### config.mk
export PLATFORM = asap7
export DESIGN_NAME = logic_unit_iter
export DESIGN_NICKNAME = d
export VERILOG_FILES = /design/src/rtl/logic_unit_iter.sv
export SDC_FILE = /design/constraint.sdc
export NUM_CORES = 1
export LEC_CHECK = 0
export BUFFER_PORTS_ARGS = -buffer_cell BUFx2_ASAP7_75t_R
export CORE_ASPECT_RATIO = 0.6
export CORE_MARGIN = 1
export CORE_UTILIZATION = 50
export CORNER = WC
export DETAILED_ROUTE_END_ITERATION = 10
export PLACE_DENSITY = 0.73
export SKIP_CTS_REPAIR_TIMING = 1
export SLEW_MARGIN = 40
export SYNTH_ARGS = -nofsm -noshare
export SYNTH_HDL_FRONTEND = slang
export SYNTH_SLANG_ARGS = --single-unit
### constraint.sdc
# times in ps, capacitances in fF
create_clock -name clk -period 530 [get_ports clk]
set_clock_uncertainty 15 [all_clocks]
set_input_delay 26.5 -clock clk [delete_from_list [all_inputs] [get_ports clk]]
set_output_delay 26.5 -clock clk [all_outputs]
set_load 2 [all_outputs]
### src/rtl/logic_unit_iter.sv
// logic_unit_iter: multi-cycle bitwise logic unit (AND/OR/XOR/NOR).
// Processes one SLICE-bit chunk per cycle, LSB slice first, between an
// input handshake (accepted only in IDLE) and an output handshake (DONE).
// Optional feature macro: LOGIC_UNIT_ZERO_FLAG_EN adds a registered
// 'zero' output accumulated slice by slice.
//
// Handshake semantics: a transfer happens on a rising edge where both
// valid and ready are high. in_ready is high only in IDLE; out_valid is
// high only in DONE. Both come straight from the state register, so there
// is no combinational path from in_valid to out_valid or from out_ready
// to in_ready.
module logic_unit_iter #(
  parameter int WIDTH = 32,
  parameter int SLICE = 8
) (
  input  logic             clk,
  input  logic             rst_n,
  input  logic             in_valid,
  output logic             in_ready,
  input  logic [1:0]       op,
  input  logic [WIDTH-1:0] a,
  input  logic [WIDTH-1:0] b,
  output logic             out_valid,
  input  logic             out_ready,
  output logic [WIDTH-1:0] result,
`ifdef LOGIC_UNIT_ZERO_FLAG_EN
  output logic             zero,
`endif
  output logic [1:0]       dbg_state
);

  localparam int N  = WIDTH / SLICE;
  localparam int CW = (N > 1) ? $clog2(N) : 1;

  localparam logic [1:0] OP_AND = 2'b00;
  localparam logic [1:0] OP_OR  = 2'b01;
  localparam logic [1:0] OP_XOR = 2'b10;
  localparam logic [1:0] OP_NOR = 2'b11;

  // A slice width that does not tile the word is a build error.
  generate
    if ((WIDTH % SLICE) != 0) begin : g_bad_slice
      $error("logic_unit_iter: SLICE must divide WIDTH exactly");
    end
  endgenerate

  typedef enum logic [1:0] {
    IDLE = 2'd0,
    BUSY = 2'd1,
    DONE = 2'd2
  } state_t;

  state_t            state, state_n;
  logic [CW-1:0]     cnt;
  logic [WIDTH-1:0]  a_q, b_q;
  logic [1:0]        op_q;
  logic [SLICE-1:0]  sa, sb, sr;
  logic              last;
  int                idx;

  assign in_ready  = (state == IDLE);
  assign out_valid = (state == DONE);
  assign dbg_state = state;
  assign last      = (cnt == CW'(N - 1));

  // Select the current operand slice and apply the latched op to it.
  always_comb begin
    idx = int'(cnt) * SLICE;
    sa  = a_q[idx +: SLICE];
    sb  = b_q[idx +: SLICE];
    sr  = '0;
    case (op_q)
      OP_AND:  sr = sa & sb;
      OP_OR:   sr = sa | sb;
      OP_XOR:  sr = sa ^ sb;
      OP_NOR:  sr = ~(sa | sb);
      default: sr = '0;
    endcase
  end

  // State register.
  always_ff @(posedge clk or negedge rst_n) begin
    if (!rst_n) state <= IDLE;
    else        state <= state_n;
  end

  // Next-state: accept in IDLE, N cycles of BUSY, hold DONE until taken.
  always_comb begin
    state_n = state;
    case (state)
      IDLE:    if (in_valid)  state_n = BUSY;
      BUSY:    if (last)      state_n = DONE;
      DONE:    if (out_ready) state_n = IDLE;
      default:                state_n = IDLE;
    endcase
  end

  // Datapath: latch operands on accept, write one result slice per BUSY cycle.
  always_ff @(posedge clk or negedge rst_n) begin
    if (!rst_n) begin
      cnt    <= '0;
      a_q    <= '0;
      b_q    <= '0;
      op_q   <= '0;
      result <= '0;
    end else begin
      case (state)
        IDLE: begin
          if (in_valid) begin
            a_q  <= a;
            b_q  <= b;
            op_q <= op;
            cnt  <= '0;
          end
        end
        BUSY: begin
          result[idx +: SLICE] <= sr;
          // Counter stops at N-1; it is cleared again on the next accept.
          if (!last) cnt <= cnt + CW'(1);
        end
        DONE: begin
          if (out_ready) cnt <= '0;
        end
        default: cnt <= '0;
      endcase
    end
  end

`ifdef LOGIC_UNIT_ZERO_FLAG_EN
  // Zero flag: set on accept, cleared by any non-zero slice during BUSY.
  always_ff @(posedge clk or negedge rst_n) begin
    if (!rst_n) begin
      zero <= 1'b1;
    end else if (state == IDLE && in_valid) begin
      zero <= 1'b1;
    end else if (state == BUSY) begin
      zero <= zero & (sr == '0);
    end
  end
`endif

endmodule

# Yosys cells after proc, flatten, opt, wreduce, memory -nomap -nowiden
# Index checks and enable logic that the tools add are counted.
# totals
memories	0
romBits	0
latch_bits	0
input_bits	70
output_inout_bits	36
ramBits	0
regBits	102
word_cells	40
# op_classes
n_mul	0
magnitude_cmp	0
n_bitwise	4
div	0
n_reduce_logical	5
addsub	2
n_eq_ne	10
n_shift	4
n_mux	9
# op_table
operator	count
32-bit by 6-bit variable part select with 8-bit output	2
5-bit negation with 33-bit output	1
8-bit by 33-bit variable shift with 32-bit output, first input constant	1
8-bit by 33-bit variable part select with 32-bit output	1
32-bit bitwise mux	1
8-bit case mux with 4 select lines	1
2-bit case mux with 3 select lines	2
2-bit 2-to-1 mux	5
8-bit AND	1
2-bit equality test, second input constant	4
8-bit inverter	1
8-bit bitwise OR	1
8-bit XOR	1
2-bit != test, second input constant	3
3-bit AND reduction	2
2-bit by 1-bit equality test with 1-bit output, second input constant	2
2-bit zero test	2
2-bit by 1-bit adder with 2-bit output, second input constant	1
2-bit by 1-bit != test with 1-bit output, second input constant	1
2-bit AND reduction	1

# Longest topological paths before layout
# Gate-level depths: netlist of run 1.
# logic_depth
ltp_word	6
ltp_mapped	9
mapped_depth_nobuf	6

# Least setup slack after synthesis of run 1
# OpenSTA, ideal clock, no wires.
# synth_path
kind	register to register
startpoint	register cnt[0]
endpoint	register result[25]
required_ps	475.8
setup_ps	39.2
path_buffers	3
period_less_slack_ps	475.6
arrival_ps	421.4
setup_slack_ps	54.4
stages_incl_launch_ff	10
path_cell_list	DFFASRHQNx1 BUFx6f BUFx12f AND2x2 AO21x1 OA21x2 OR4x1 OA211x2 BUFx6f OAI22x1
# synth_between
elab_chain_cells	6
word_cells_on_any_way	11
classes_between	1 x add/sub; 4 x shift; 2 x mux; 4 x bitwise
# synth_lines
item	line_no	source
start: declaration	54	logic [CW-1:0] cnt;
start signal: assignment	119	if (!last) cnt <= cnt + CW'(1);
32-bit by 6-bit variable part select with 8-bit output (on tied branches)	69, 70	
8-bit bitwise OR	74, 76	
8-bit inverter	76	OP_NOR: sr = ~(sa | sb);
8-bit case mux with 4 select lines	72	case (op_q)
8-bit by 33-bit variable part select with 32-bit output	117	result[idx +: SLICE] <= sr;
32-bit bitwise mux (*)	117	
end signal: indexed assignment	117	
end: declaration	25	output logic [WIDTH-1:0] result,
# Mark *: on every way between the ends. The rest lies on a longest branch, timed or not.
# A chain may end at the register's enable or synchronous reset.

# Worst setup path in the final report of run 1
# layout_path
startpoint	register cnt[0]
endpoint	register result[24]
# Same word-level chain as after synthesis.

==> impl_metrics.py, run 1 <==
metrics = {
    "outcome": {
        "result_of_the_run": "complete, but fails checks",
        "violated_checks": "hold timing",
    },
    "pwr": {
        "pwr_density_cell_nw_per_um2": 11400,
        "report.power.total_mw": 1.25,
        "vdd_drop_max_mv": 5.20,
        "static-leakage-power_nw": 983,
    },
    "sta": {
        "rsz0062_at_grt": "no",
        "maxSlewHeadroom_pct": 50.4,
        "post-route-min-period_ps": 511,
        "post-route-period-util_pct": 96.4,
        "hold_viol_final": 117,
        "worst-slew-pin-transition_ps": 159,
        "final.setup.tns_ps": 0,
        "holdWs_ps": -62.8,
        "fmaxAchievable_mhz": 1960,
        "maxSlewViolCount": 0,
        "finalSetupViolations": 0,
    },
    "finish": {
        "final_nets": 986,
        "layout_common_cells": "BUFx2, DFFASRHQNx1, TIEHIx1, AO21x1, NOR2x1",
        "insertedDiodeCount": 0,
        "layout.cells.most_common": "BUFx2",
        "post_route_cells_drive_above_1_share_pct": 44.0,
        "syn_to_final_growth_pct": 32.7,
    },
    "detailed_routing": {
        "route.vias.total": 6707,
        "ant_nets": 0,
        "wire_per_inst_um": 2.01,
        "routed_wirelength_mm": 1.99,
        "via_per_inst": 6.75,
        "number_of_design_rule_violations_left_by_the_first_detailed_router_iteration": 204,
        "pre_repair_dr_iteration_count": 4,
        "drc_errors": 0,
    },
    "synth": {
        "synthCells": 555,
        "synth-seq-area-share_pct": 47.1,
        "post_syn_area_um2": 82.0,
        "ys_seq_elements": 102,
        "synthesis.area_per_instance_um2": 0.148,
        "yosys_warnings": 1,
        "synthDominantAreaCellType": "DFFASRHQNx1",
        "post-synth-top-area-fraction_pct": 47.1,
        "synth_cell_types": 31,
        "netlist_top_cells_area": "DFFASRHQNx1, AO21x1, NOR2x1",
    },
    "clock_network": {
        "cts_made_buffers": 9,
        "cts.reportedPaths.clkPinSlew_ps": 48,
        "ctsRootBufferMaster": "BUFx4",
        "max_root_sink_buffers": 2,
        "cts.sinks": 102,
        "htree_num_levels": 3,
        "clock_tree_from_tritoncts": "done",
        "worstSkewPairLatency_ps": 100,
    },
    "critical_path": {
        "worst-setup-path-type": "flop to flop",
        "type_of_destination_of_the_critical_path": "flop",
        "worst-path-max-fanout": 30,
        "worst_ep_arrival_time_ps": 561,
        "timing.critical_path.from_type": "flop",
        "reg_to_reg_setup_timing_slack_ps": 19,
        "cp_data_required_time_ps": 580,
    },
    "global_routing": {
        "first_pass_grt_wire_length_mm": 2.78,
        "grt_usage_pct": 9.95,
        "grt_max_degree": 45,
        "gr-total-overflow": 0,
        "first_global_vias": 5406,
    },
    "job": {
        "drv.max_cap_violation_count": 0,
    },
    "floorplanning": {
        "width_of_the_die_um": 18.5,
        "die_area_um2": 221,
        "chipHeight_um": 11.9,
        "placementRows": 36,
        "boundaryPins": 106,
        "initial_utilization_pct": 51.2,
        "core_area_um2": 160,
    },
    "place": {
        "io_buffers": 105,
        "gp_congestion": 0.556,
        "dp_wirelength_mm": 1.36,
    },
    "hold_path": {
        "hold_class": "input pin to flop",
    },
}
[synth_stat cells]
cell         number
AO22x1           15
AND2x2           36
AND3x1            7
OAI21x1           7
OR4x1             8
AOI22x1           1
BUFx12f           1
OR3x1             6
OAI22x1           6
AO211x2          13
AOI211x1          5
NAND2x1          16
DFFASRHQNx1     102
OA31x2            2
INVx4             1
BUFx3             3
AO32x1            3
INVx1            51
NAND3x1           2
XNOR2x2           5
BUFx4f            3
BUFx6f            4
TIEHIx1           1
AOI21x1          16
OA21x2           12
AO21x1           92
OR2x2             1
MAJx2             5
BUFx2            34
NOR2x1           77
OA211x2          20
[worst max-delay path, cell delays in order, from the launching register on]
cell	delay, ps
DFFASRHQNx1	108
BUFx5	67
AND2x2	46
AO21x1	39
OA21x2	43
OR4x1	55
OA211x2	70
OAI22x1	26
[sequential cells by signal, summed over array words and instances, names as in the netlist]
register,count
cnt,2
op_q,2
result,32
b_q,32
dbg_state,2
a_q,32
[final timing paths]
| kind | startpoint | end | depth (start not counted) |
|---|---|---|---|
| max | cnt[0] | result[24] | 7 |
| min | a[29] | a_q[29] | 2 |
| max reg2reg | cnt[0] | result[24] | 7 |
| min reg2reg | result[26] | result[26] | 1 |
| max in group asynchronous | rst_n | a_q[18] | 3 |
| min in group asynchronous | rst_n | b_q[25] | 3 |
[through the flow]
| stage | utilization [%] | instance area (µm²) | std cells | setup WS [ps] |
|---|---|---|---|---|
| floorplan | - | 86.5 | 656 | 54.4 |
| global placement | 58.9 | 94.3 | 810 | 33.4 |
| detailed placement | 58.9 | 94.3 | 810 | 30.1 |
| CTS | 60.4 | 96.7 | 826 | 21.3 |
| global route | 68.0 | 109 | 993 | 13.9 |
| finish | 68.0 | 109 | 993 | 18.9 |
[report_power, final]
part           total (mW)  internal [mW]  leakage (nW)  switching (mW)
clock network       0.108         0.0414          32.7          0.0663
registers           0.378          0.309           240          0.0685
logic               0.761          0.385           710           0.375
[per-layer routing]
| layer | GRT usage (%) | wire length [µm] | vias to the layer above |
|---|---|---|---|
| M6 | 0 | 0 | 0 |
| M1 | - | - | 2486 |
| M4 | 3.32 | 233 | 75 |
| M5 | 1.68 | 55 | 0 |
| M7 | 0 | 0 | - |
| M2 | 25.8 | 758 | 3642 |
| M3 | 18.1 | 947 | 504 |
[area by class of cell]
class,count,area [µm²]
fill,839,51.2
timing repair buffer,294,22.0
tie,102,4.46
clock inverter,5,1.01
sequential,102,38.7
tap,72,2.10
inverter,52,2.32
multi-input combinational,355,37.1
clock buffer,11,1.30
[cells by family (layout without fill, tap and decap cells)]
kind of cell               count (synthesis)  in the layout  share of synthesized area, %
adders and majority gates                  5              5                         0.800
buffers and inverters                     97            362                          7.62
xor gates and xnor gates                   5              5                         0.977
AOI/OAI and AO/OA                        192            192                          26.8
and+or+nand+nor                          153            153                          16.6
other                                      1            102                        0.0533
DFF                                      102            102                          47.1
Power figures use the tool's default switching activity.
==> run 2: changes to the inputs <==
GPL_TIMING_DRIVEN = 0   (was default)
MAX_ROUTING_LAYER = M5   (was default)
==> impl_metrics.py, run 2 (same netlist as run 1, synthesis figures left out) <==
metrics = {
    "outcome": {
        "result_of_the_run": "complete, but fails checks",
        "violated_checks": "hold timing",
    },
    "finish": {
        "final_cell_area_um2": 111,
        "final_util_pct": 69.5,
        "layout.cells.most_common": "BUFx2",
        "fillers": 797,
        "final_nets": 1015,
        "regArea_um2": 38.7,
        "layout_common_cells": "BUFx2, DFFASRHQNx1, TIEHIx1, AO21x1, NOR2x1",
        "insertedDiodeCount": 0,
        "post_route_cells_drive_above_1_share_pct": 45.9,
        "syn_to_final_growth_pct": 35.5,
        "multi_input_area_um2": 37.1,
        "final_cell_count_without_fillers": 1022,
        "biggestRegsByFlops": "a_q x32, b_q x32, result x32",
    },
    "clock_network": {
        "cts.reportedPaths.clkPinSlew_ps": 43,
        "htree_num_levels": 3,
        "clock_tree_from_tritoncts": "done",
        "ctsRootBufferMaster": "BUFx4",
        "max_root_sink_buffers": 2,
        "cts.sinks": 102,
        "cts_made_buffers": 9,
        "worstSkewPairLatency_ps": 98,
    },
    "detailed_routing": {
        "via_per_inst": 6.62,
        "routed_wirelength_mm": 1.99,
        "ant_nets": 0,
        "wire_per_inst_um": 1.95,
        "route.vias.total": 6765,
        "pre_repair_dr_iteration_count": 4,
        "drc_errors": 0,
        "number_of_design_rule_violations_left_by_the_first_detailed_router_iteration": 222,
    },
    "floorplanning": {
        "chipHeight_um": 11.9,
        "die_area_um2": 221,
        "width_of_the_die_um": 18.5,
        "placementRows": 36,
        "boundaryPins": 106,
        "core_area_um2": 160,
        "initial_utilization_pct": 51.2,
    },
    "sta": {
        "post-route-period-util_pct": 97.3,
        "fmaxAchievable_mhz": 1940,
        "hold_viol_final": 14,
        "holdWs_ps": -60.5,
        "maxSlewViolCount": 0,
        "final.setup.tns_ps": 0,
        "post-route-min-period_ps": 516,
        "worst-slew-pin-transition_ps": 182,
        "maxSlewHeadroom_pct": 43.1,
        "finalSetupViolations": 0,
        "rsz0062_at_grt": "no",
    },
    "place": {
        "detailed_place.area_um2": 97.0,
        "dp_wirelength_mm": 1.46,
        "place.detailed.instances": 835,
        "gp_congestion": 0.683,
        "io_buffers": 105,
    },
    "global_routing": {
        "first_global_vias": 5633,
        "gr-total-overflow": 0,
        "grt_max_degree": 43,
        "grt_usage_pct": 13.6,
        "first_pass_grt_wire_length_mm": 2.90,
    },
    "critical_path": {
        "worst_ep_arrival_time_ps": 564,
        "worst-setup-path-type": "flop to flop",
        "timing.critical_path.from_type": "flop",
        "cp_data_required_time_ps": 578,
        "type_of_destination_of_the_critical_path": "flop",
        "worst-path-max-fanout": 10,
        "reg_to_reg_setup_timing_slack_ps": 14,
    },
    "job": {
        "drv.max_cap_violation_count": 0,
    },
    "pwr": {
        "static-leakage-power_nw": 1030,
        "pwr_density_cell_nw_per_um2": 11500,
        "vdd_drop_max_mv": 5.28,
    },
    "hold_path": {
        "hold_class": "input pin to flop",
    },
}
## run 2: layout make-up
type                       instances  area share, %
timing repair buffer             278           18.8
tie                              102           4.01
tap                               72           1.89
sequential                       102           34.8
buffer                            45           3.55
clock buffer                      12           1.23
inverter                          52           2.08
clock inverter                     4          0.315
multi-input combinational        355           33.4
## run 2: worst paths after layout
kind	endpoint	startpoint	cells after the start
setup / recovery	result[24]	cnt[0]	8
hold / removal	a_q[17]	a[17]	2
setup reg to reg	result[24]	cnt[0]	8
hold reg to reg	result[31]	result[31]	1
max in group asynchronous	a_q[2]	rst_n	5
min in group asynchronous	result[14]	rst_n	4
## run 2: power by group
group          switching, mW  internal [mW]  leakage (nW)  total [mW]
Combinational          0.389          0.414           764       0.804
Sequential            0.0665          0.309           240       0.376
Clock                 0.0592         0.0398          29.0      0.0990
Total                  0.515          0.763          1030        1.28
## run 2: stage by stage
| stage | setup slack (ps) | hold slack, ps | total power [mW] |
|---|---|---|---|
| final | 14.4 | -60.5 | 1.28 |
| after global routing | 2.05 | -64.6 | 1.33 |
| after CTS | -0.0893 | -94.9 | 1.20 |
| after detailed placement | 6.26 | 18.7 | 1.10 |
| after global placement | 11.0 | 47.6 | 1.09 |
| after floorplan | 54.4 | -16.7 | 0.970 |
## run 2: critical path, cell delays in order (launching register included)
cell and delay, ps:
DFFASRHQNx1 101, BUFx6f 43, BUFx2 54, OA211x2 65
NOR2x1 28, XNOR2x2 57, OA211x2 49, BUFx2 43
OAI22x1 24
## run 2: metal layers
layer  global-route usage, %  up-vias  part of all wire (%)  wire length [µm]
M1                         -     2544                     -                 -
M2                      28.0     3659                    40               794
M3                      18.2      490                    45               903
M4                      2.71       72                    12               234
M5                      2.43        0                   3.1                62
M6                         -        0                     0                 0
M7                         -        -                     0                 0
==> run 3: changes to the inputs <==
CORE_MARGIN = default   (was 1)
CORE_UTILIZATION = 52   (was 50)
PLACE_DENSITY = 0.76   (was 0.73)
==> impl_metrics.py, run 3 (same netlist as run 1, synthesis figures left out) <==
metrics = {
    "outcome": {
        "result_of_the_run": "complete, but fails checks",
        "violated_checks": "hold timing",
    },
    "clock_network": {
        "cts.reportedPaths.clkPinSlew_ps": 47,
        "clock_tree_from_tritoncts": "done",
        "htree_num_levels": 3,
        "max_root_sink_buffers": 2,
        "ctsRootBufferMaster": "BUFx4",
        "cts_made_buffers": 9,
        "worstSkewPairLatency_ps": 99,
        "cts.sinks": 102,
    },
    "critical_path": {
        "reg_to_reg_setup_timing_slack_ps": 7,
        "rr_startpoint": "cnt[0]",
        "worst_path_dominant_cell_family": "buffers and inverters",
        "worst-path-max-fanout": 10,
        "cp_slowest_stage_delay_ps": 101,
        "type_of_destination_of_the_critical_path": "flop",
        "cell_chain_of_the_critical_path": "BUFx6f -> BUFx2 -> OA211x2 -> NOR2x1 -> XNOR2x2 -> OA211x2 -> BUFx2 -> OAI22x1",
        "timing.critical_path.from_type": "flop",
        "timing.critical_path.slowest_stage_cell": "DFFASRHQNx1",
        "worst_ep_arrival_time_ps": 572,
        "worst_setup_path_startpoint": "cnt[0]",
        "worstRegToRegCells": 8,
        "regToRegEndpoint": "result[24]",
        "cp_data_required_time_ps": 579,
        "worstPathBufferInverterCount": 3,
        "worst-setup-path-type": "flop to flop",
    },
    "sta": {
        "post-route-period-util_pct": 98.6,
        "hold_viol_final": 14,
        "final.setup.worst_slack_ps": 7.23,
        "maxSlewHeadroom_pct": 59.6,
        "maxSlewViolCount": 0,
        "rsz0062_at_grt": "no",
        "worst-slew-pin-transition_ps": 129,
        "finalSetupViolations": 0,
        "post-route-min-period_ps": 523,
        "fmaxAchievable_mhz": 1910,
        "holdWs_ps": -62.2,
    },
    "place": {
        "dp_wirelength_mm": 1.45,
        "io_buffers": 105,
        "place_ws_ps": -5.18,
        "detailed_place.area_um2": 97.1,
        "gp_congestion": 0.651,
    },
    "finish": {
        "syn_to_final_growth_pct": 35.8,
        "biggestRegsByFlops": "a_q x32, b_q x32, result x32",
        "fillers": 751,
        "layout_common_cells": "BUFx2, DFFASRHQNx1, TIEHIx1, AO21x1, NOR2x1",
        "final_nets": 1016,
        "insertedDiodeCount": 0,
        "layout.cells.most_common": "BUFx2",
        "post_route_cells_drive_above_1_share_pct": 46.0,
        "regArea_um2": 38.7,
        "final_cell_area_um2": 111,
        "multi_input_area_um2": 37.1,
    },
    "detailed_routing": {
        "number_of_design_rule_violations_left_by_the_first_detailed_router_iteration": 172,
        "sum_of_m4_wire_segment_lengths_after_detailed_routing_um": 260,
        "top_layer": "M5",
        "route.vias.total": 6840,
        "ant_nets": 0,
        "m3WireLength_um": 922,
        "pre_repair_dr_iteration_count": 4,
        "drc_errors": 0,
        "routed_wirelength_mm": 2.01,
        "detail_route.wirelength.m2_um": 754,
        "via_per_inst": 6.70,
        "wire_per_inst_um": 1.97,
    },
    "pwr": {
        "static-leakage-power_nw": 1040,
        "pwr_density_cell_nw_per_um2": 11500,
        "vdd_drop_max_mv": 6.06,
    },
    "floorplanning": {
        "chipHeight_um": 11.7,
        "core_area_um2": 153,
        "initial_utilization_pct": 53.8,
        "die_area_um2": 214,
        "boundaryPins": 106,
        "width_of_the_die_um": 18.2,
        "placementRows": 35,
    },
    "hold_path": {
        "hold_class": "input pin to flop",
        "hold_end": "a_q[1]",
        "hold_depth": 2,
        "holdCritStartpoint": "a[1]",
    },
    "global_routing": {
        "gr-total-overflow": 0,
        "grt_max_degree": 46,
        "first_global_vias": 5609,
        "first_pass_grt_wire_length_mm": 2.85,
        "grt_usage_pct": 13.8,
    },
    "job": {
        "drv.max_cap_violation_count": 0,
    },
}
run 3: changes by cell type in the layout (fill, tap and decap cells not counted):
cell / delta
INVx3: +1
BUFx16f: -2
BUFx10: -1
BUFx3: +1
INVx5: +1
INVx6: +1
BUFx2: -1
BUFx24: +2
INVx4: -1
run 3: stage by stage:
stage / TNS [ps] / total power [mW] / utilization (%) / instances
final: 0 / 1.28 / 73.0 / 1021
after global routing: 0 / 1.32 / 73.0 / 1021
after CTS: -52.5 / 1.20 / 64.7 / 849
after detailed placement: -21.9 / 1.10 / 63.7 / 833
after global placement: 0 / 1.09 / 63.0 / 831
after floorplan: 0 / 0.970 / - / 656
run 3: report_power, final:
group	internal [mW]	total [mW]	switching (mW)
sequential	0.309	0.375	0.0660
combinational	0.415	0.806	0.390
clock	0.0343	0.0966	0.0622
run 3: metal layers:
layer	global-route usage, %	up-vias
M1	-	2546
M2	28.0	3673
M6	-	0
M5	2.63	0
M3	18.8	542
M4	2.75	79
M7	-	-
run 3: worst reg2reg max path, stage by stage (launching register included):
cell         delay, ps
DFFASRHQNx1        101
BUFx6f              42
BUFx2               57
OA211x2             70
NOR2x1              30
XNOR2x2             58
OA211x2             49
BUFx2               43
OAI22x1             24
run 3: how the worst max path moves through the flow:
stage                  to  depth (start not counted)
2_1_floorplan  result[25]                          9
3_3_place_gp   result[23]                          7
3_5_place_dp   result[19]                          7
4_1_cts        result[23]                          7
5_1_grt        result[23]                          7
6_report       result[24]                          8
run 3: cell type report:
class                           count  share of cell area [%]
Buffer                             45                    3.56
Clock buffer                       10                   0.982
Multi-Input combinational cell    355                    33.3
Sequential cell                   102                    34.7
Inverter                           52                    2.08
Clock inverter                      6                   0.497
Tie cell                          102                    4.01
Timing Repair Buffer              279                    19.0
Tap cell                           70                    1.83
